This design was run with a modified .lib file in place of the original IHP SG13G2 PDK's. Gate delays, capacitances and power were changed (see the excerpt below), so these are not the results of the original IHP SG13G2. The PDK's .lef, .gds and wire RC files are unchanged.

`config.mk`:
```
export PLATFORM = ihp-sg13g2
export DESIGN_NAME = mu0_run_ctrl
export DESIGN_NICKNAME = d
export VERILOG_FILES = /design/src/rtl/mu0_run_pkg.sv /design/src/rtl/mu0_run_ctrl_div.sv /design/src/rtl/mu0_run_ctrl.sv
export SDC_FILE = /design/constraint.sdc
export NUM_CORES = 1
export LEC_CHECK = 0
export ABC_AREA = 1
export BUFFER_PORTS_ARGS = -buffer_cell sg13g2_buf_4
export CORE_MARGIN = 24
export CORE_UTILIZATION = 40
export CTS_BUF_LIST = sg13g2_buf_8
export CTS_CLUSTER_DIAMETER = 150
export DETAILED_ROUTE_END_ITERATION = 12
export HOLD_SLACK_MARGIN = 0.08
export LIB_FILES = /design/modified/sg13g2_stdcell_typ_1p20V_25C.lib
export MAX_ROUTING_LAYER = Metal4
export PLACE_DENSITY = 0.68
export SYNTH_ARGS = -nofsm -noshare
export SYNTH_HDL_FRONTEND = slang
export SYNTH_SLANG_ARGS = --single-unit
```
`constraint.sdc`:
```
create_clock -name clk -period 14.6 [get_ports clk]
set_input_delay 0.73 -clock clk [delete_from_list [all_inputs] [get_ports clk]]
set_output_delay 0.73 -clock clk [all_outputs]
set_load 0.02 [all_outputs]
```
`src/rtl/mu0_run_pkg.sv`:
```
// mu0_run_pkg: shared state encoding and default tick period for the MU0 run controller
package mu0_run_pkg;
  typedef enum logic [1:0] {
    ST_IDLE = 2'd0,
    ST_RUN  = 2'd1,
    ST_STEP = 2'd2,
    ST_DONE = 2'd3
  } state_t;
  localparam int unsigned MU0_DEFAULT_DIV = 32'd6318000;
endpackage

```
`src/rtl/mu0_run_ctrl_div.sv`:
```
// clk_enable_div: loadable modulo-period counter producing a terminal-count strobe; a zero period is clamped to one
module clk_enable_div #(
  parameter int          W         = 32,
  parameter int unsigned RESET_DIV = 6318000
) (
  input  logic         clk,
  input  logic         rst,
  input  logic         clear,
  input  logic         run,
  input  logic         load,
  input  logic [W-1:0] load_value,
  output logic         tc
);
  localparam logic [W-1:0] RST_PERIOD = (RESET_DIV == 0) ? W'(1) : W'(RESET_DIV);
  logic [W-1:0] period_q, period_d, count_q, count_d;
  assign tc = run & (count_q == period_q - 1'b1);
  // next period on load, counter restarts on load/clear/wrap
  always_comb begin
    period_d = load ? ((load_value == '0) ? W'(1) : load_value) : period_q;
    count_d  = (load | clear | tc) ? '0 : (run ? count_q + 1'b1 : count_q);
  end
  // period and counter registers
  always_ff @(posedge clk) begin
    if (rst) begin
      period_q <= RST_PERIOD;
      count_q  <= '0;
    end else begin
      period_q <= period_d;
      count_q  <= count_d;
    end
  end
endmodule

```
`src/rtl/mu0_run_ctrl.sv`:
```
// mu0_run_ctrl: MU0 run/step controller emitting single-cycle cpu_ce pulses; define MU0_BREAKPOINT_EN for a PC breakpoint
module mu0_run_ctrl
  import mu0_run_pkg::*;
#(
  parameter int          DIV_WIDTH   = 32,
  parameter int unsigned DEFAULT_DIV = MU0_DEFAULT_DIV,
  parameter int          CNT_WIDTH   = 16
`ifdef MU0_BREAKPOINT_EN
  ,
  parameter int          ADDR_WIDTH  = 16
`endif
) (
  input  logic                  clk,
  input  logic                  reset,
  input  logic                  start_tgl,
  input  logic                  step_req,
  input  logic                  halt_req,
  input  logic                  done,
  input  logic                  div_load,
  input  logic [DIV_WIDTH-1:0]  div_value,
  output logic                  cpu_ce,
  output logic                  enable,
  output logic                  slow_clk,
  output logic [1:0]            state,
  output logic [CNT_WIDTH-1:0]  tick_count
`ifdef MU0_BREAKPOINT_EN
  ,
  input  logic [ADDR_WIDTH-1:0] pc,
  input  logic [ADDR_WIDTH-1:0] bp_addr,
  input  logic                  bp_en,
  output logic                  bp_hit
`endif
);
  state_t               state_q, state_d;
  logic                 start_q, start_req, tc, clr, ce, bp_stop;
  logic                 slow_q, slow_d, enable_q;
  logic [CNT_WIDTH-1:0] tick_q, tick_d;
`ifdef MU0_BREAKPOINT_EN
  logic bp_q, bp_d;
  assign bp_stop = bp_en & (pc == bp_addr);
  assign bp_hit  = bp_q;
`else
  assign bp_stop = 1'b0;
`endif
  assign start_req  = start_tgl ^ start_q;
  assign cpu_ce     = ce & ~reset;
  assign enable     = enable_q;
  assign slow_clk   = slow_q;
  assign state      = state_q;
  assign tick_count = tick_q;

  clk_enable_div #(.W(DIV_WIDTH), .RESET_DIV(DEFAULT_DIV)) u_div (
    .clk       (clk),
    .rst       (reset),
    .clear     (clr),
    .run       (state_q == ST_RUN),
    .load      (div_load),
    .load_value(div_value),
    .tc        (tc)
  );

  // next state, tick pulse and counters; in RUN: done > halt > breakpoint > tick
  always_comb begin
    state_d = state_q;
    clr     = 1'b0;
    ce      = 1'b0;
`ifdef MU0_BREAKPOINT_EN
    bp_d    = bp_q & ~start_req;
`endif
    case (state_q)
      ST_IDLE: begin
        if (start_req) begin
          state_d = ST_RUN;
          clr     = 1'b1;
        end else if (step_req) state_d = ST_STEP;
      end
      ST_RUN: begin
        if (done) state_d = ST_DONE;
        else if (halt_req) state_d = ST_IDLE;
        else if (tc & bp_stop) begin
          state_d = ST_IDLE;
`ifdef MU0_BREAKPOINT_EN
          bp_d    = 1'b1;
`endif
        end else ce = tc & ~div_load;
      end
      ST_STEP: begin
        ce      = 1'b1;
        state_d = ST_IDLE;
      end
      default: begin
        if (start_req) begin
          state_d = ST_RUN;
          clr     = 1'b1;
        end
      end
    endcase
    tick_d = clr ? '0 : (ce ? tick_q + 1'b1 : tick_q);
    slow_d = slow_q ^ ce;
  end

  // state, start-edge copy and status registers
  always_ff @(posedge clk) begin
    if (reset) begin
      state_q  <= ST_IDLE;
      start_q  <= start_tgl;
      slow_q   <= 1'b0;
      enable_q <= 1'b0;
      tick_q   <= '0;
    end else begin
      state_q  <= state_d;
      start_q  <= start_tgl;
      slow_q   <= slow_d;
      enable_q <= (state_d == ST_RUN);
      tick_q   <= tick_d;
    end
  end

`ifdef MU0_BREAKPOINT_EN
  // sticky breakpoint flag
  always_ff @(posedge clk) begin
    if (reset) bp_q <= 1'b0;
    else bp_q <= bp_d;
  end
`endif
endmodule

```
`ihp-sg13g2_excerpts/config.mk`:
```
# Some lines of ihp-sg13g2/config.mk
# A value set with ?= is a default, which the design's own settings replace.
export DONT_USE_CELLS += \
sg13g2_lgcp_1 \
sg13g2_sighold \
sg13g2_slgcp_1 \
sg13g2_dfrbp_2
export MIN_ROUTING_LAYER    ?= Metal2
export MAX_ROUTING_LAYER    ?= Metal5
```
`ihp-sg13g2_excerpts/tech.lef`:
```
# Some lines of ihp-sg13g2/lef/sg13g2_tech.lef
LAYER Metal1
  TYPE ROUTING ;
  DIRECTION HORIZONTAL ;
  PITCH 0.42 ;
  WIDTH 0.16 ;
END Metal1
LAYER Metal2
  TYPE ROUTING ;
  DIRECTION VERTICAL ;
  PITCH 0.48 ;
  WIDTH 0.20 ;
END Metal2
LAYER Metal3
  TYPE ROUTING ;
  DIRECTION HORIZONTAL ;
  PITCH 0.42 ;
  WIDTH 0.20 ;
END Metal3
LAYER Metal4
  TYPE ROUTING ;
  DIRECTION VERTICAL ;
  PITCH 0.48 ;
  WIDTH 0.20 ;
END Metal4
LAYER Metal5
  TYPE ROUTING ;
  DIRECTION HORIZONTAL ;
  PITCH 0.42 ;
  WIDTH 0.20 ;
END Metal5
# Some lines of ihp-sg13g2/lef/sg13g2_stdcell.lef
SITE CoreSite
  CLASS CORE ;
  SIZE 0.48 BY 3.78 ;
END CoreSite
```
`ihp-sg13g2_excerpts/setRC.tcl`:
```
# Some lines of ihp-sg13g2/setRC.tcl
# kohm/um and pF/um, for estimates until the routed wires are extracted.
set_layer_rc -layer Metal2 -resistance 2.53519E-03 -capacitance 1.69121E-04
set_layer_rc -layer Metal3 -resistance 1.54329E-03 -capacitance 1.82832E-04
set_layer_rc -layer Metal4 -resistance 6.31424E-04 -capacitance 1.66454E-04
set_layer_rc -layer Metal5 -resistance 6.84051E-04 -capacitance 8.57431E-05
set_wire_rc -signal -resistance 2.07259E-03 -capacitance 1.73072E-04
set_wire_rc -clock -resistance 2.48603E-03 -capacitance 1.44812E-04
```
`ihp-sg13g2_excerpts/modified/cells.lib`:
```
/* Modified .lib (not the original IHP SG13G2 values) */
/* An excerpt, not the whole library; the values are the modified ones that the flow read. It holds,
   for a selection of cell families, the type with the most total area after synthesis of run 1.
   Some cells of the worst setup path after layout of run 1 are included. Some of that path's arcs
   have their delay table, with only the index points near the path's slews and loads. The other
   tables are samples, cut to their first index points. Other cells, attributes and tables are
   omitted. */
/* /design/modified/sg13g2_stdcell_typ_1p20V_25C.lib (modified) */
library (sg13g2_stdcell_typ_1p20V_25C) {
  delay_model : table_lookup;
  capacitive_load_unit (1,pf);
  leakage_power_unit : "1pW";
  time_unit : "1ns";
  voltage_unit : "1V";
  nom_voltage : 1.2;
  power_lut_template (POWER_7x7ds1) {
    variable_1 : input_transition_time;
    variable_2 : total_output_net_capacitance;
  }
  lu_table_template (TIMING_DELAY_7x7ds1) {
    variable_1 : input_net_transition;
    variable_2 : total_output_net_capacitance;
  }
  power_lut_template (passive_POWER_7x1ds1) {
    variable_1 : input_transition_time;
  }
  cell (sg13g2_a21oi_1) {
    area : 9.072;
    cell_leakage_power : 78.9891;
    pin (Y) {
      direction : "output";
      function : "!((A1*A2)+B1)";
      timing () {
        related_pin : "A1";
        timing_sense : negative_unate;
        timing_type : combinational;
        cell_rise (TIMING_DELAY_7x7ds1) {
          index_1 ("0.0186, 0.0966");
          index_2 ("0.001, 0.0234");
          values ( \
            "0.0891294, 0.339536", \
            "0.138031, 0.401208" \
          );
        }
      }
    }
    pin (A1) {
      direction : "input";
      capacitance : 0.00304406;
    }
    pin (A2) {
      direction : "input";
      capacitance : 0.00307998;
    }
    pin (B1) {
      direction : "input";
      capacitance : 0.00290707;
    }
  }
  cell (sg13g2_buf_4) {
    area : 14.5152;
    cell_leakage_power : 263.136;
    pin (X) {
      direction : "output";
      function : "A";
      timing () {
        related_pin : "A";
        timing_sense : positive_unate;
        timing_type : combinational;
        cell_rise (TIMING_DELAY_7x7ds1) {
          index_1 ("0.0186, 0.0966");
          index_2 ("0.001, 0.0936");
          values ( \
            "0.10842, 0.224102", \
            "0.17222, 0.289712" \
          );
        }
      }
    }
    pin (A) {
      direction : "input";
      capacitance : 0.00547918;
    }
  }
  cell (sg13g2_dfrbpq_1) {
    area : 48.9888;
    cell_leakage_power : 439.044;
    pin (Q) {
      direction : "output";
      function : "IQ";
      timing () {
        related_pin : "CLK";
        timing_sense : non_unate;
        timing_type : rising_edge;
        cell_fall (TIMING_DELAY_7x7ds1) {
          index_1 ("0.0186, 0.0966");
          index_2 ("0.001, 0.0234");
          values ( \
            "0.208285, 0.282309", \
            "0.259057, 0.333252" \
          );
        }
      }
    }
    pin (CLK) {
      direction : "input";
      capacitance : 0.00393295;
      internal_power () {
        rise_power (passive_POWER_7x1ds1) {
          index_1 ("0.0186, 0.0966");
          values ( \
            "0.00994212, 0.00959445" \
          );
        }
      }
    }
    pin (D) {
      direction : "input";
      capacitance : 0.00201586;
    }
    pin (RESET_B) {
      direction : "input";
      capacitance : 0.00722306;
    }
    ff (IQ,IQN) {
      clear : "RESET_B'";
      clocked_on : "CLK";
      next_state : "D";
    }
  }
  cell (sg13g2_inv_1) {
    area : 5.4432;
    cell_leakage_power : 63.0032;
    pin (Y) {
      direction : "output";
      function : "!(A)";
      timing () {
        related_pin : "A";
        timing_sense : negative_unate;
        timing_type : combinational;
        cell_rise (TIMING_DELAY_7x7ds1) {
          index_1 ("0.0186, 0.0966");
          index_2 ("0.001, 0.0234");
          values ( \
            "0.0306414, 0.126496", \
            "0.0593518, 0.189795" \
          );
        }
      }
      internal_power () {
        related_pin : "A";
        rise_power (POWER_7x7ds1) {
          index_1 ("0.0186, 0.0966");
          index_2 ("0.001, 0.0234");
          values ( \
            "0.00110841, 0.00142535", \
            "0.00110808, 0.00124892" \
          );
        }
      }
    }
    pin (A) {
      direction : "input";
      capacitance : 0.00318287;
    }
  }
  cell (sg13g2_nand2_1) {
    area : 7.2576;
    cell_leakage_power : 54.4346;
    pin (Y) {
      direction : "output";
      function : "!(A*B)";
      timing () {
        related_pin : "A";
        timing_sense : negative_unate;
        timing_type : combinational;
        cell_fall (TIMING_DELAY_7x7ds1) {
          index_1 ("0.0186, 0.0966, 0.174");
          index_2 ("0.001, 0.0234, 0.039");
          values ( \
            "0.0373851, 0.153936, 0.232975", \
            "0.0656347, 0.205343, 0.285419", \
            "0.0815581, 0.249486, 0.335036" \
          );
        }
      }
      internal_power () {
        related_pin : "B";
        rise_power (POWER_7x7ds1) {
          index_1 ("0.0186, 0.0966");
          index_2 ("0.001, 0.0234, 0.039");
          values ( \
            "0.00218669, 0.00235208, 0.00232441", \
            "0.00201568, 0.00219948, 0.00220531" \
          );
        }
      }
    }
    pin (A) {
      direction : "input";
      capacitance : 0.00323224;
    }
    pin (B) {
      direction : "input";
      capacitance : 0.00333549;
    }
  }
  cell (sg13g2_nor2_1) {
    area : 7.2576;
    cell_leakage_power : 43.9495;
    pin (Y) {
      direction : "output";
      function : "!(A+B)";
    }
    pin (A) {
      direction : "input";
      capacitance : 0.00304068;
    }
    pin (B) {
      direction : "input";
      capacitance : 0.00291906;
    }
  }
  cell (sg13g2_nor2_2) {
    area : 10.8864;
    pin (Y) {
      direction : "output";
      function : "!(A+B)";
      timing () {
        related_pin : "B";
        timing_sense : negative_unate;
        timing_type : combinational;
        cell_rise (TIMING_DELAY_7x7ds1) {
          index_1 ("0.174, 0.3294, 0.6408");
          index_2 ("0.001, 0.0234");
          values ( \
            "0.0938405, 0.244036", \
            "0.115957, 0.309545", \
            "0.144993, 0.402445" \
          );
        }
      }
    }
    pin (A) {
      direction : "input";
      capacitance : 0.00580332;
    }
    pin (B) {
      direction : "input";
      capacitance : 0.00560432;
    }
  }
  cell (sg13g2_o21ai_1) {
    area : 9.072;
    cell_leakage_power : 106.378;
    pin (Y) {
      direction : "output";
      function : "!((A1+A2)*B1)";
      timing () {
        related_pin : "A1";
        timing_sense : negative_unate;
        timing_type : combinational;
        cell_rise (TIMING_DELAY_7x7ds1) {
          index_1 ("0.0186, 0.0966, 0.174");
          index_2 ("0.001, 0.0234, 0.039");
          values ( \
            "0.078873, 0.26388, 0.390561", \
            "0.112511, 0.302118, 0.429133", \
            "0.134383, 0.334843, 0.462323" \
          );
        }
      }
    }
    pin (A1) {
      direction : "input";
      capacitance : 0.00394471;
    }
    pin (A2) {
      direction : "input";
      capacitance : 0.0039085;
    }
    pin (B1) {
      direction : "input";
      capacitance : 0.00375527;
    }
  }
  cell (sg13g2_tiehi) {
    area : 7.2576;
    cell_leakage_power : 52.2595;
    pin (L_HI) {
      direction : "output";
      function : "1";
    }
  }
  cell (sg13g2_xnor2_1) {
    area : 14.5152;
    cell_leakage_power : 105.174;
    pin (Y) {
      direction : "output";
      function : "!(A^B)";
      timing () {
        related_pin : "A";
        timing_sense : non_unate;
        timing_type : combinational;
        cell_rise (TIMING_DELAY_7x7ds1) {
          index_1 ("0.0186, 0.0966");
          index_2 ("0.001, 0.0234");
          values ( \
            "0.0892096, 0.305721", \
            "0.134378, 0.358476" \
          );
        }
      }
    }
    pin (A) {
      direction : "input";
      capacitance : 0.00803916;
    }
    pin (B) {
      direction : "input";
      capacitance : 0.00727628;
    }
  }
}
```
Results with the modified .lib:
# The excerpt's cells in the synthesized netlist of run 1
[synth_cells_by_type] cell_type="dfrbpq_1" count=85 area_um2=4164.0
[synth_cells_by_type] cell_type="nand2_1" count=223 area_um2=1618.4
[synth_cells_by_type] cell_type="inv_1" count=103 area_um2=560.6
[synth_cells_by_type] cell_type="nor2_1" count=61 area_um2=442.7
[synth_cells_by_type] cell_type="o21ai_1" count=30 area_um2=272.2
[synth_cells_by_type] cell_type="nor2_2" count=23 area_um2=250.4
[synth_cells_by_type] cell_type="a21oi_1" count=25 area_um2=226.8
[synth_cells_by_type] cell_type="xnor2_1" count=13 area_um2=188.7
[synth_cells_by_type] cell_type="buf_4" count=5 area_um2=72.6
[synth_cells_by_type] cell_type="tiehi" count=1 area_um2=7.3
[synth_cells_by_type] cell_type="other types (18)" count=177 area_um2=1765.4
[synth_cells_by_type] cell_type="total" count=746 area_um2=9569.1

# Slew, load and delay along the final worst setup path of run 1
# With extracted wires. A load is pins plus wire; the timer also models wire resistance, so a delay can differ from the table's value at that load.
[layout_launch] path_kind="reg2out" launch_clock_arrival_ns=0.4429
[layout_path_arcs] cell_type="dfrbpq_1" arc="CLK -> Q" edge_in_out="rise -> fall" input_wire_delay_ns=0.0000 input_transition_ns=0.0595 load_cap_pF=0.0232 arc_delay_ns=0.3082 t_out_ns=0.7512
[layout_path_arcs] cell_type="nor2_2" arc="A -> Y" edge_in_out="fall -> rise" input_wire_delay_ns=0.0003 input_transition_ns=0.1044 load_cap_pF=0.0142 arc_delay_ns=0.1634 t_out_ns=0.9149
[layout_path_arcs] cell_type="nand4_1" arc="A -> Y" edge_in_out="rise -> fall" input_wire_delay_ns=0.0002 input_transition_ns=0.1290 load_cap_pF=0.0311 arc_delay_ns=0.4266 t_out_ns=1.3416
[layout_path_arcs] cell_type="nor2_2" arc="B -> Y" edge_in_out="fall -> rise" input_wire_delay_ns=0.0006 input_transition_ns=0.4494 load_cap_pF=0.0171 arc_delay_ns=0.2840 t_out_ns=1.6262
[layout_path_arcs] cell_type="nand4_1" arc="A -> Y" edge_in_out="rise -> fall" input_wire_delay_ns=0.0002 input_transition_ns=0.2427 load_cap_pF=0.0205 arc_delay_ns=0.3737 t_out_ns=2.0000
[layout_path_arcs] cell_type="nor2_2" arc="B -> Y" edge_in_out="fall -> rise" input_wire_delay_ns=0.0002 input_transition_ns=0.3443 load_cap_pF=0.0131 arc_delay_ns=0.2237 t_out_ns=2.2239
[layout_path_arcs] cell_type="nand4_1" arc="A -> Y" edge_in_out="rise -> fall" input_wire_delay_ns=0.0001 input_transition_ns=0.1854 load_cap_pF=0.0198 arc_delay_ns=0.3404 t_out_ns=2.5645
[layout_path_arcs] cell_type="nor2_2" arc="B -> Y" edge_in_out="fall -> rise" input_wire_delay_ns=0.0003 input_transition_ns=0.3211 load_cap_pF=0.0089 arc_delay_ns=0.1821 t_out_ns=2.7469
[layout_path_arcs] cell_type="nand3_1" arc="A -> Y" edge_in_out="rise -> fall" input_wire_delay_ns=0.0001 input_transition_ns=0.1500 load_cap_pF=0.0210 arc_delay_ns=0.2778 t_out_ns=3.0248
[layout_path_arcs] cell_type="nor2_2" arc="B -> Y" edge_in_out="fall -> rise" input_wire_delay_ns=0.0002 input_transition_ns=0.2558 load_cap_pF=0.0050 arc_delay_ns=0.1364 t_out_ns=3.1614
[layout_path_arcs] cell_type="nand3_1" arc="A -> Y" edge_in_out="rise -> fall" input_wire_delay_ns=0.0000 input_transition_ns=0.1129 load_cap_pF=0.0185 arc_delay_ns=0.2370 t_out_ns=3.3984
[layout_path_arcs] cell_type="nor2_2" arc="B -> Y" edge_in_out="fall -> rise" input_wire_delay_ns=0.0002 input_transition_ns=0.2222 load_cap_pF=0.0048 arc_delay_ns=0.1281 t_out_ns=3.5267
[layout_path_arcs] cell_type="[3 not listed]"
[layout_path_arcs] cell_type="nor2_2" arc="B -> Y" edge_in_out="fall -> rise" input_wire_delay_ns=0.0003 input_transition_ns=0.3188 load_cap_pF=0.0122 arc_delay_ns=0.2099 t_out_ns=4.4907
[layout_path_arcs] cell_type="nand2_2" arc="A -> Y" edge_in_out="rise -> fall" input_wire_delay_ns=0.0001 input_transition_ns=0.1728 load_cap_pF=0.0117 arc_delay_ns=0.1169 t_out_ns=4.6077
[layout_path_arcs] cell_type="nand2_1" arc="A -> Y" edge_in_out="fall -> rise" input_wire_delay_ns=0.0001 input_transition_ns=0.0858 load_cap_pF=0.0043 arc_delay_ns=0.0658 t_out_ns=4.6736
[layout_path_arcs] cell_type="nand2_1" arc="A -> Y" edge_in_out="rise -> fall" input_wire_delay_ns=0.0000 input_transition_ns=0.0543 load_cap_pF=0.0038 arc_delay_ns=0.0662 t_out_ns=4.7398
[layout_path_arcs] cell_type="nand2_1" arc="A -> Y" edge_in_out="fall -> rise" input_wire_delay_ns=0.0000 input_transition_ns=0.0489 load_cap_pF=0.0041 arc_delay_ns=0.0509 t_out_ns=4.7907
[layout_path_arcs] cell_type="nand3_1" arc="C -> Y" edge_in_out="rise -> fall" input_wire_delay_ns=0.0000 input_transition_ns=0.0518 load_cap_pF=0.0069 arc_delay_ns=0.1294 t_out_ns=4.9201
[layout_path_arcs] cell_type="nor2b_2" arc="A -> Y" edge_in_out="fall -> rise" input_wire_delay_ns=0.0000 input_transition_ns=0.1267 load_cap_pF=0.0100 arc_delay_ns=0.1309 t_out_ns=5.0510
[layout_path_arcs] cell_type="nand3_1" arc="A -> Y" edge_in_out="rise -> fall" input_wire_delay_ns=0.0001 input_transition_ns=0.1113 load_cap_pF=0.0254 arc_delay_ns=0.2917 t_out_ns=5.3429
[layout_path_arcs] cell_type="nand2_2" arc="A -> Y" edge_in_out="fall -> rise" input_wire_delay_ns=0.0005 input_transition_ns=0.2959 load_cap_pF=0.0252 arc_delay_ns=0.1665 t_out_ns=5.5099
[layout_path_arcs] cell_type="nand2_1" arc="A -> Y" edge_in_out="rise -> fall" input_wire_delay_ns=0.0002 input_transition_ns=0.1385 load_cap_pF=0.0036 arc_delay_ns=0.0921 t_out_ns=5.6022
[layout_path_arcs] cell_type="inv_1" arc="A -> Y" edge_in_out="fall -> rise" input_wire_delay_ns=0.0000 input_transition_ns=0.0906 load_cap_pF=0.0065 arc_delay_ns=0.0884 t_out_ns=5.6907
[layout_path_arcs] cell_type="buf_4" arc="A -> X" edge_in_out="rise -> rise" input_wire_delay_ns=0.0001 input_transition_ns=0.0690 load_cap_pF=0.0251 arc_delay_ns=0.1799 t_out_ns=5.8706
[layout_capture] arrival_ns=5.8711 required_time_ns=13.8700 path_slack_ns=7.9989

Results with the modified .lib:
==> results.md, run 1 <==
* Min-Delay Path Class: in2reg
* Worst setup margin at 8.00 ns
* Post-CTS sizing at 0
* Antenna Nets Post-Route at 0
* Max IR drop VDD at 1810 uV
* Part of the cycle the worst path needs at 0.452
* MaxCap Viol Count at 0
* Synth warnings at 1
* Netlist cell types at 28
* Violated checks: fanout limit
* Fmax at 151 MHz
* Worst slack at placement at 8.49 ns
* RSZ-0062 raised after global routing: no
* First-pass GRT wire length at 27.2 mm
* Core footprint at 23,400 um2
* Routed vias at 4,650
* Placer Congestion at 0.600
* Ports at 60
* Total clock sinks at 85
* Routed wire length at 16.3 mm
* WS Path Type: reg2out
* Detailed-route wire length per cell at 17.7 um
* Cell Rows at 40
* Cells after synthesis at 746
* Cts-stage hold buffer count at 0
* Max-fanout violation count at 1
* Placed inst area at 11,000 um2
* Total negative slack at 0 ns
* Clock Tree Buf Depth at 2
* Final Max Slew Viols at 0
* Crit Path Max Fanout at 6
* Global route overflow at 0
* Residual DRC at 0
* H-tree depth at 4
* Pleak at 686 nW
* Clk pin slew, worst setup/hold paths at 0.06 ns
* Area grow syn2layout at 19.5%
* Final min period at 6.60 ns
* FF+latch count, synth at 85
* PortBufs at 59
* CTS Buf Count at 17
* Die Span X at 203 um
* TritonRoute pass-1 iters at 4
* Post CTS Setup Buffer Count at 0
* DP HPWL at 13.4 mm
* Largest net degree at the start of global routing at 17
* Total Routing Usage GR at 0.0764
* Initial antenna violation count at 0
* Slew Limit Headroom at 0.752
* Root Driver: buf_8
* Seq/Total Area, Yosys at 0.435
* Hold path cells at 1
* Share of layout cells above drive strength 1 at 0.130
* Startpoint type of the worst setup path: register
* Syn avg cell area at 12.8 um2
* Post-route design area at 11,400 um2
* Initial Utilization at 0.409
* Final count of negative-setup-slack endpoints at 0
* Vias in the first global route at 4,885
* CTS tree: built
* Worst-case clock skew at 0.00926 ns
* Total power at 0.519 mW
* Status: complete, but fails checks
* Die H at 203 um
* R2R cell count at 27
* CP Capture Type: primary output
* CP Data Arrival Time at 5.87 ns
* Netlist Area Pre-Place at 9570 um2
* Vias per Instance at 5.04
* N_diodes at 0
* # Taps at 0
* Iter 0 DRT Violations at 156
* Tightest Pin Transition at 0.623 ns
* Data required, critical path at 13.87 ns
* Die area at 41,100 um2
* Fin Hold WS at 0.420 ns
* Final nets at 952
* Final hold vios at 0
* P per Cell Area at 45.4 nW/um2
* Worst-skew pair later-pin latency at 0.45 ns
per-stage QoR:
stage / util / cells
floorplan: - / 830
global placement: 0.470 / 894
detailed placement: 0.470 / 894
CTS: 0.490 / 922
global route: 0.490 / 922
finish: 0.490 / 922
cells by family after synthesis:
family	after synthesis	share of synthesized area
AOI/OAI and AO/OA	56	0.0537
xor gates and xnor gates	16	0.0243
buffers and inverters	126	0.0861
DFF	85	0.435
other	1	0.000758
and+or+nand+nor	462	0.400
cells in the mapped netlist:
library cell | n | share of area
nor3_2 | 2 | 0.0034
nand2_2 | 9 | 0.010
nor2_2 | 23 | 0.026
tiehi | 1 | 0.00076
buf_8 | 3 | 0.0074
dfrbpq_1 | 85 | 0.44
nand2_1 | 223 | 0.17
nand3b_1 | 2 | 0.0027
nor2b_2 | 2 | 0.0027
nand2b_1 | 8 | 0.0076
nor2_1 | 61 | 0.046
xnor2_1 | 13 | 0.020
inv_1 | 103 | 0.059
nor3_1 | 19 | 0.018
a21oi_1 | 25 | 0.024
a21oi_2 | 1 | 0.0015
buf_1 | 8 | 0.0061
xor2_1 | 3 | 0.0046
nor4_1 | 9 | 0.010
nand4_1 | 15 | 0.017
inv_2 | 2 | 0.0015
nand2b_2 | 4 | 0.0061
nor2b_1 | 17 | 0.016
buf_4 | 5 | 0.0076
inv_4 | 1 | 0.0011
o21ai_1 | 30 | 0.028
nand3_1 | 68 | 0.064
buf_2 | 4 | 0.0038
critical path, stage by stage (launching register included):
cell and delay [ns]:
dfrbpq_1 0.31, nor2_2 0.16, nand4_1 0.43, nor2_2 0.28, nand4_1 0.37, nor2_2 0.22, nand4_1 0.34, nor2_2 0.18
nand3_1 0.28, nor2_2 0.14, nand3_1 0.24, nor2_2 0.13, nand4_1 0.28, nor2_2 0.15, nand4_1 0.32, nor2_2 0.21
nand2_2 0.12, nand2_1 0.07, nand2_1 0.07, nand2_1 0.05, nand3_1 0.13, nor2b_2 0.13, nand3_1 0.29, nand2_2 0.17
nand2_1 0.09, inv_1 0.09, buf_4 0.18
cell usage in the layout, fill, tap and decap left out, drive strengths merged:
cell and instances:
a21oi 26, nand3 68, nand4 15, nand2 232, o21ai 30, nand2b 12
dfrbpq 85, nor2b 19, inv 117, nor3 21, nand3b 2, nor4 9
tiehi 85, nor2 84, buf 101, xnor2 13, xor2 3
worst paths after layout:
check               startpoint           endpoint  slack (ns)
max          u_div.period_q[0]             cpu_ce        8.00
min                  start_tgl            start_q        0.42
max reg2reg  u_div.period_q[0]  u_div.count_q[14]        8.52
min reg2reg  u_div.period_q[4]  u_div.period_q[4]        0.47
power by group:
part / switching (mW) / internal, mW
clock network: 0.0796 / 0.0868
registers: 0.00598 / 0.290
logic: 0.0327 / 0.0233
sequential cells by signal (all words and copies together) (netlist names):
register        flops
state               2
u_div.count_q      32
u_div.period_q     32
enable              1
slow_clk            1
start_q             1
tick_count         16
layout make-up:
class | count | area [um2]
fill | 1465 | 11900
multi-input combinational | 534 | 4570
timing repair buffer | 84 | 1040
sequential | 85 | 4160
tie | 85 | 617
clock buffer | 17 | 401
inverter | 106 | 586
clock inverter | 11 | 59.9
per-layer routing:
metal | global-route usage | routed length (um) | share of wire
Metal5 | - | 0 | 0
Metal4 | 0 | 181 | 0.011
Metal3 | 0.0915 | 7040 | 0.43
Metal2 | 0.134 | 9070 | 0.56
No activity file was read; power rests on OpenSTA's default activity.
==> run 2, diff against run 1 <==
Clock period 14.6 ns to 6.3 ns, I/O delays scaled along.
Results with the modified .lib:
==> run 2 against run 1 <==
  * The flow still finishes with violations (fanout limit)
  * Flip-flop and latch count stayed put
  * Final area is 1.9% higher
  * Sequential share of layout area is 0.65 points lower
  * Highest routed layer unchanged
==> results.md, run 2 (synthesis gave the netlist of run 1 again) <==
* Status: complete, but fails checks
* Violated checks: fanout limit
* R2R cell count at 29
* Global route overflow at 0
* MaxCap Viol Count at 0
* RR Startpoint: u_div.period_q[1]
* DP HPWL at 13.5 mm
* WL Metal2 at 9.41 mm
* Power Internal at 0.931 mW
* Clk pin slew, worst setup/hold paths at 0.06 ns
* Vias per Instance at 4.99
* Hold path cells at 3
* Worst-case clock skew at 0.00619 ns
* CTS Buf Count at 17
* Pleak at 673 nW
* CP Capture Type: primary output
* Detailed-route wire length per cell at 17.9 um
* Most frequent cells in the layout: nand2_1, inv_1, tiehi
* Ports at 60
* Iter 0 DRT Violations at 192
* P per Cell Area at 104 nW/um2
* FF+latch area at 4170 um2
* Commonest non-fill, non-tap cell in the layout: nand2_1
* Sequential cell fraction of total power at 0.568
* Metal4 routed WL at 496 um
* Switching power at 0.278 mW
* Largest net degree at the start of global routing at 17
* CP Data Arrival Time at 5.36 ns
* Die H at 203 um
* Die area at 41,100 um2
* N_diodes at 0
* Final nets at 976
* Cell Rows at 40
* CTS tree: built
* Area grow syn2layout at 21.8%
* H-tree depth at 4
* Part of the cycle the worst path needs at 0.901
* Crit Path Max Fanout at 6
* Gate power share at 0.111
* Multi-input gate area at 4580 um2
* Max IR drop VDD at 2200 uV
* Max-fanout violation count at 1
* Worst hold start: div_value[4]
* Clock Power Share at 0.321
* Sw frac at 0.230
* Startpoint type of the worst setup path: register
* Fmax at 176 MHz
* R2R setup slack at 0.68 ns
* Initial antenna violation count at 0
* Routed vias at 4,716
* PortBufs at 59
* Hold path endpoint: u_div.period_q[4]
* Data required, critical path at 5.98 ns
* Slew Limit Headroom at 0.771
* Routed wire length at 16.9 mm
* Final Max Slew Viols at 0
* WS Path Type: reg2out
* Antenna Nets Post-Route at 0
* Core footprint at 23,400 um2
* Placer Congestion at 0.609
* TritonRoute pass-1 iters at 4
* Share of layout cells above drive strength 1 at 0.134
* Tightest Pin Transition at 0.575 ns
* Clock Tree Buf Depth at 2
* Total Routing Usage GR at 0.0769
* Final hold vios at 0
* # Taps at 0
* Fillers at 1,472
* Final count of negative-setup-slack endpoints at 0
* Layout Cells excl Fill at 946
* Die Span X at 203 um
* Vias in the first global route at 4,771
* Residual DRC at 0
* Total clock sinks at 85
* Final min period at 5.67 ns
* Total power at 1.21 mW
* # placed instances at 895
* Root Driver: buf_8
* Min-Delay Path Class: in2reg
* Terminus of the critical flop-to-flop path: tick_count[2]
* Initial Utilization at 0.409
* Worst-skew pair later-pin latency at 0.44 ns
* First-pass GRT wire length at 27.3 mm
* Metal3 WL at 6.99 mm
run 2: critical path, stage by stage (launching register included):
cell and delay [ns]:
dfrbpq_2 0.30, nor2_2 0.14, nand4_1 0.29, buf_1 0.26, nor3_2 0.13, nand4_1 0.25, nor2_1 0.17, nand4_1 0.30
nor2_2 0.18, nand4_1 0.31, nor2_2 0.19, nand4_1 0.29, nor2_2 0.20, nand4_1 0.22, buf_1 0.20, buf_1 0.15
nand3_1 0.07, nand2_1 0.10, nor3_2 0.16, nand3_1 0.17, nor2b_2 0.13, nand3_1 0.20, nand2_2 0.15, nand2_1 0.09
inv_1 0.09, buf_4 0.18
run 2: routing by layer:
metal   track usage  vias up  part of all wire
Metal2        0.139     1925              0.56
Metal3       0.0886       77              0.41
Metal4            0        0             0.029
Metal5            -        -                 0
Metal1            -     2714                 -
run 2: stage by stage:
step                      area, um2  TNS [ns]  utilization  hold slack [ns]  setup WS (ns)
after detailed placement      11000         0        0.471            0.451          0.325
after global placement        11000         0        0.471            0.442          0.519
after CTS                     11500         0        0.492            0.130          0.148
after global routing          11700   -0.0732        0.499            0.132        -0.0461
final                         11700         0        0.499            0.156          0.625
after floorplan               10200         0            -            0.359           1.54
run 2: area by class of cell:
class,count,share of cell area
multi-input cells,534,0.393
flip-flops and latches,85,0.358
repair buffers,108,0.106
tie cells,85,0.0529
inverters,106,0.0503
clock buffers,17,0.0344
clock inverters,11,0.00514
run 2: timing repair:
item / 4_1_cts / 5_1_grt
resized for setup: 0 / 4
pin swaps: 1 / 16
hold buffers: 1 / 0
setup buffers: 2 / 21
hold endpoints to repair: 1 / 0
endpoints found under the setup margin: 1 / 37
run 2: worst max-delay path by stage:
stage / endpoint / start
floorplan: cpu_ce / u_div.period_q[0]
CTS: cpu_ce / u_div.period_q[0]
detailed placement: tick_count[2] / u_div.period_q[0]
global route: cpu_ce / u_div.period_q[1]
finish: cpu_ce / u_div.period_q[1]
global placement: tick_count[1] / u_div.period_q[0]
run 2: power groups by stage:
| stage | Clock, mW | Sequential, mW | Combinational [mW] |
|---|---|---|---|
| 2_1_floorplan | 0 | 0.699 | 0.0857 |
| 3_3_place_gp | 0 | 0.698 | 0.130 |
| 6_report | 0.388 | 0.687 | 0.134 |
| 3_5_place_dp | 0 | 0.699 | 0.131 |
| 5_1_grt | 0.419 | 0.689 | 0.151 |
| 4_1_cts | 0.398 | 0.687 | 0.133 |
==> run 3, diff against run 2 <==
Settings changed: CORE_UTILIZATION 40 to 60, PLACE_DENSITY 0.68 to not set, PLACE_DENSITY_LB_ADDON set to 0.08, SYNTH_HIERARCHICAL set to 1.
Results with the modified .lib:
==> run 3 against run 2 <==
  * The flow still finishes with violations (fanout limit)
  * Total power fell by 4.0%
  * Setup slack got worse by 0.46 ns
  * Critical endpoint is now tick_count[15]
  * Register-to-register slack got worse by 0.52 ns
  * Sequential share of layout area rose by 0.51 points
  * Die area shrank 27%
  * Flip-flop and latch count unchanged
  * Non-clock buffer count fell by 4
  * Synthesized cell count down 2.4%
  * Largest cell class unchanged
==> results.md, run 3 <==
* Status: complete, but fails checks
* Violated checks: fanout limit
* Netlist cell types at 25
* Syn avg cell area at 12.9 um2
* Total clock sinks at 85
* MaxCap Viol Count at 0
* N_diodes at 0
* Commonest non-fill, non-tap cell in the layout: nand2_1
* Residual DRC at 0
* Vias per Instance at 5.22
* Final count of negative-setup-slack endpoints at 0
* Synth warnings at 4
* CTS Buf Count at 17
* Netlist Area Pre-Place at 9370 um2
* Initial Utilization at 0.620
* Vias in the first global route at 4,776
* P per Cell Area at 101 nW/um2
* # Taps at 0
* Die H at 173 um
* Clk pin slew, worst setup/hold paths at 0.06 ns
* Routed wire length at 17.3 mm
* Share of layout cells above drive strength 1 at 0.123
* FF+latch count, synth at 85
* Fmax at 163 MHz
* Most frequent cells in the layout: nand2_1, inv_1, tiehi
* Seq/Total Area, Yosys at 0.445
* Post-synth top area share at 0.445
* Cells after synthesis at 728
* Final nets at 959
* RSZ-0062 raised after global routing: yes
* PortBufs at 59
* Data required, critical path at 6.56 ns
* CP Capture Type: register
* Max IR drop VDD at 1610 uV
* Placer Congestion at 0.593
* Iter 0 DRT Violations at 215
* Startpoint type of the worst setup path: register
* Tightest Pin Transition at 0.396 ns
* Root Driver: buf_8
* Detailed-route wire length per cell at 18.6 um
* Clock Tree Buf Depth at 2
* Final Max Slew Viols at 0
* Metal3 Track Usage GR at 0.111
* TritonRoute pass-1 iters at 4
* Metal2 usage at 0.208
* Synth area leader: dfrbpq_1
* Crit Path Max Fanout at 5
* Core Util, Final at 0.761
* WS Path Type: reg2reg
* CTS tree: built
* Most frequent CP cell: nor2_2
* Final hold vios at 0
* Area grow syn2layout at 22.7%
* H-tree depth at 4
* Min-Delay Path Class: in2reg
* Pleak at 240 nW
* Antenna Nets Post-Route at 0
* CP Data Arrival Time at 6.40 ns
* Worst-case clock skew at 0.00596 ns
* First-pass GRT wire length at 28.0 mm
* Ports at 60
* Core footprint at 15,100 um2
* Total power at 1.16 mW
* Routed vias at 4,853
* Die area at 29,900 um2
* Cell Rows at 32
* Global route hottest layer: Metal2
* Count leader, synth: nand2_1
* Slew Limit Headroom at 0.842
* Global route overflow at 0
* Top post-synthesis cells by area: dfrbpq_1, nand2_1, nand3_1
* Part of the cycle the worst path needs at 0.974
* # placed instances at 883
* Die Span X at 173 um
* Layout Cells excl Fill at 929
* Critical Path Max Stage Delay at 0.34 ns
* Final min period at 6.14 ns
* Largest net degree at the start of global routing at 17
* DP HPWL at 13.9 mm
* Synth top cells by count: nand2_1, inv_1, dfrbpq_1
* Top_reg_cell synth: dfrbpq_1
* Total Routing Usage GR at 0.107
* Max-fanout violation count at 1
* Initial antenna violation count at 0
* Metal4 Use GR at 0.000582
* Worst-skew pair later-pin latency at 0.43 ns
* Slowest CP cell: nand4_1
run 3: cell type report:
| cell class | instances | area, um2 |
|---|---|---|
| repair buffers | 104 | 1190 |
| flip-flops and latches | 85 | 4170 |
| multi-input cells | 501 | 4350 |
| inverters | 126 | 699 |
| fillers | 694 | 3600 |
| clock inverters | 11 | 59.9 |
| tie cells | 85 | 617 |
| clock buffers | 17 | 401 |
run 3: worst max-delay path: cells and delay by family, from the launching register on:
kind	cells	cell delay (ns)
DFF	1	0.28
buffers and inverters	2	0.13
AOI/OAI and AO/OA	1	0.16
and+or+nand+nor	29	5.37
run 3: cells by family after synthesis:
family                 count (synthesis)  share of synthesized area
flip-flops                            85                      0.445
AND/OR/NAND/NOR                      426                      0.380
other                                  2                    0.00155
XOR/XNOR                              18                     0.0279
buffers and inverters                140                     0.0901
AO/OA/AOI/OAI                         57                     0.0558
run 3: power by group:
| group | internal, mW | switching (mW) | total (mW) |
|---|---|---|---|
| clock network | 0.201 | 0.182 | 0.383 |
| logic | 0.0406 | 0.0617 | 0.102 |
| registers | 0.665 | 0.00940 | 0.675 |
run 3: metal layers:
layer / vias up / wire (um)
Metal1: 2659 / -
Metal2: 2071 / 10200
Metal3: 123 / 6470
Metal4: 0 / 595
Metal5: - / 0
run 3: final timing paths:
path / startpoint / endpoint / slack (ns) / cells past startpoint
setup / recovery: u_div/period_q[0] / tick_count[15] / 0.16 / 32
hold / removal: div_value[22] / u_div/period_q[22] / 0.17 / 3
setup reg to reg: u_div/period_q[0] / tick_count[15] / 0.16 / 32
hold reg to reg: u_div/period_q[7] / u_div/period_q[7] / 0.47 / 2
run 3: repair_timing:
item / 4_1_cts / 5_1_grt
endpoints found under the hold margin: 1 / 0
hold buffers: 1 / 0
setup buffers: 0 / 17
endpoints found under the setup margin: 0 / 17
resized for setup: 0 / 9
run 3: metrics by stage:
step / setup TNS (ns) / setup WS, ns / area, um2 / hold slack [ns]
floorplan: 0 / 0.757 / 9970 / 0.359
global placement: 0 / 0.475 / 10900 / 0.445
detailed placement: 0 / 0.0342 / 10900 / 0.449
CTS: 0 / 0.00394 / 11300 / 0.151
global route: -1.84 / -0.312 / 11500 / 0.120
finish: 0 / 0.163 / 11500 / 0.169
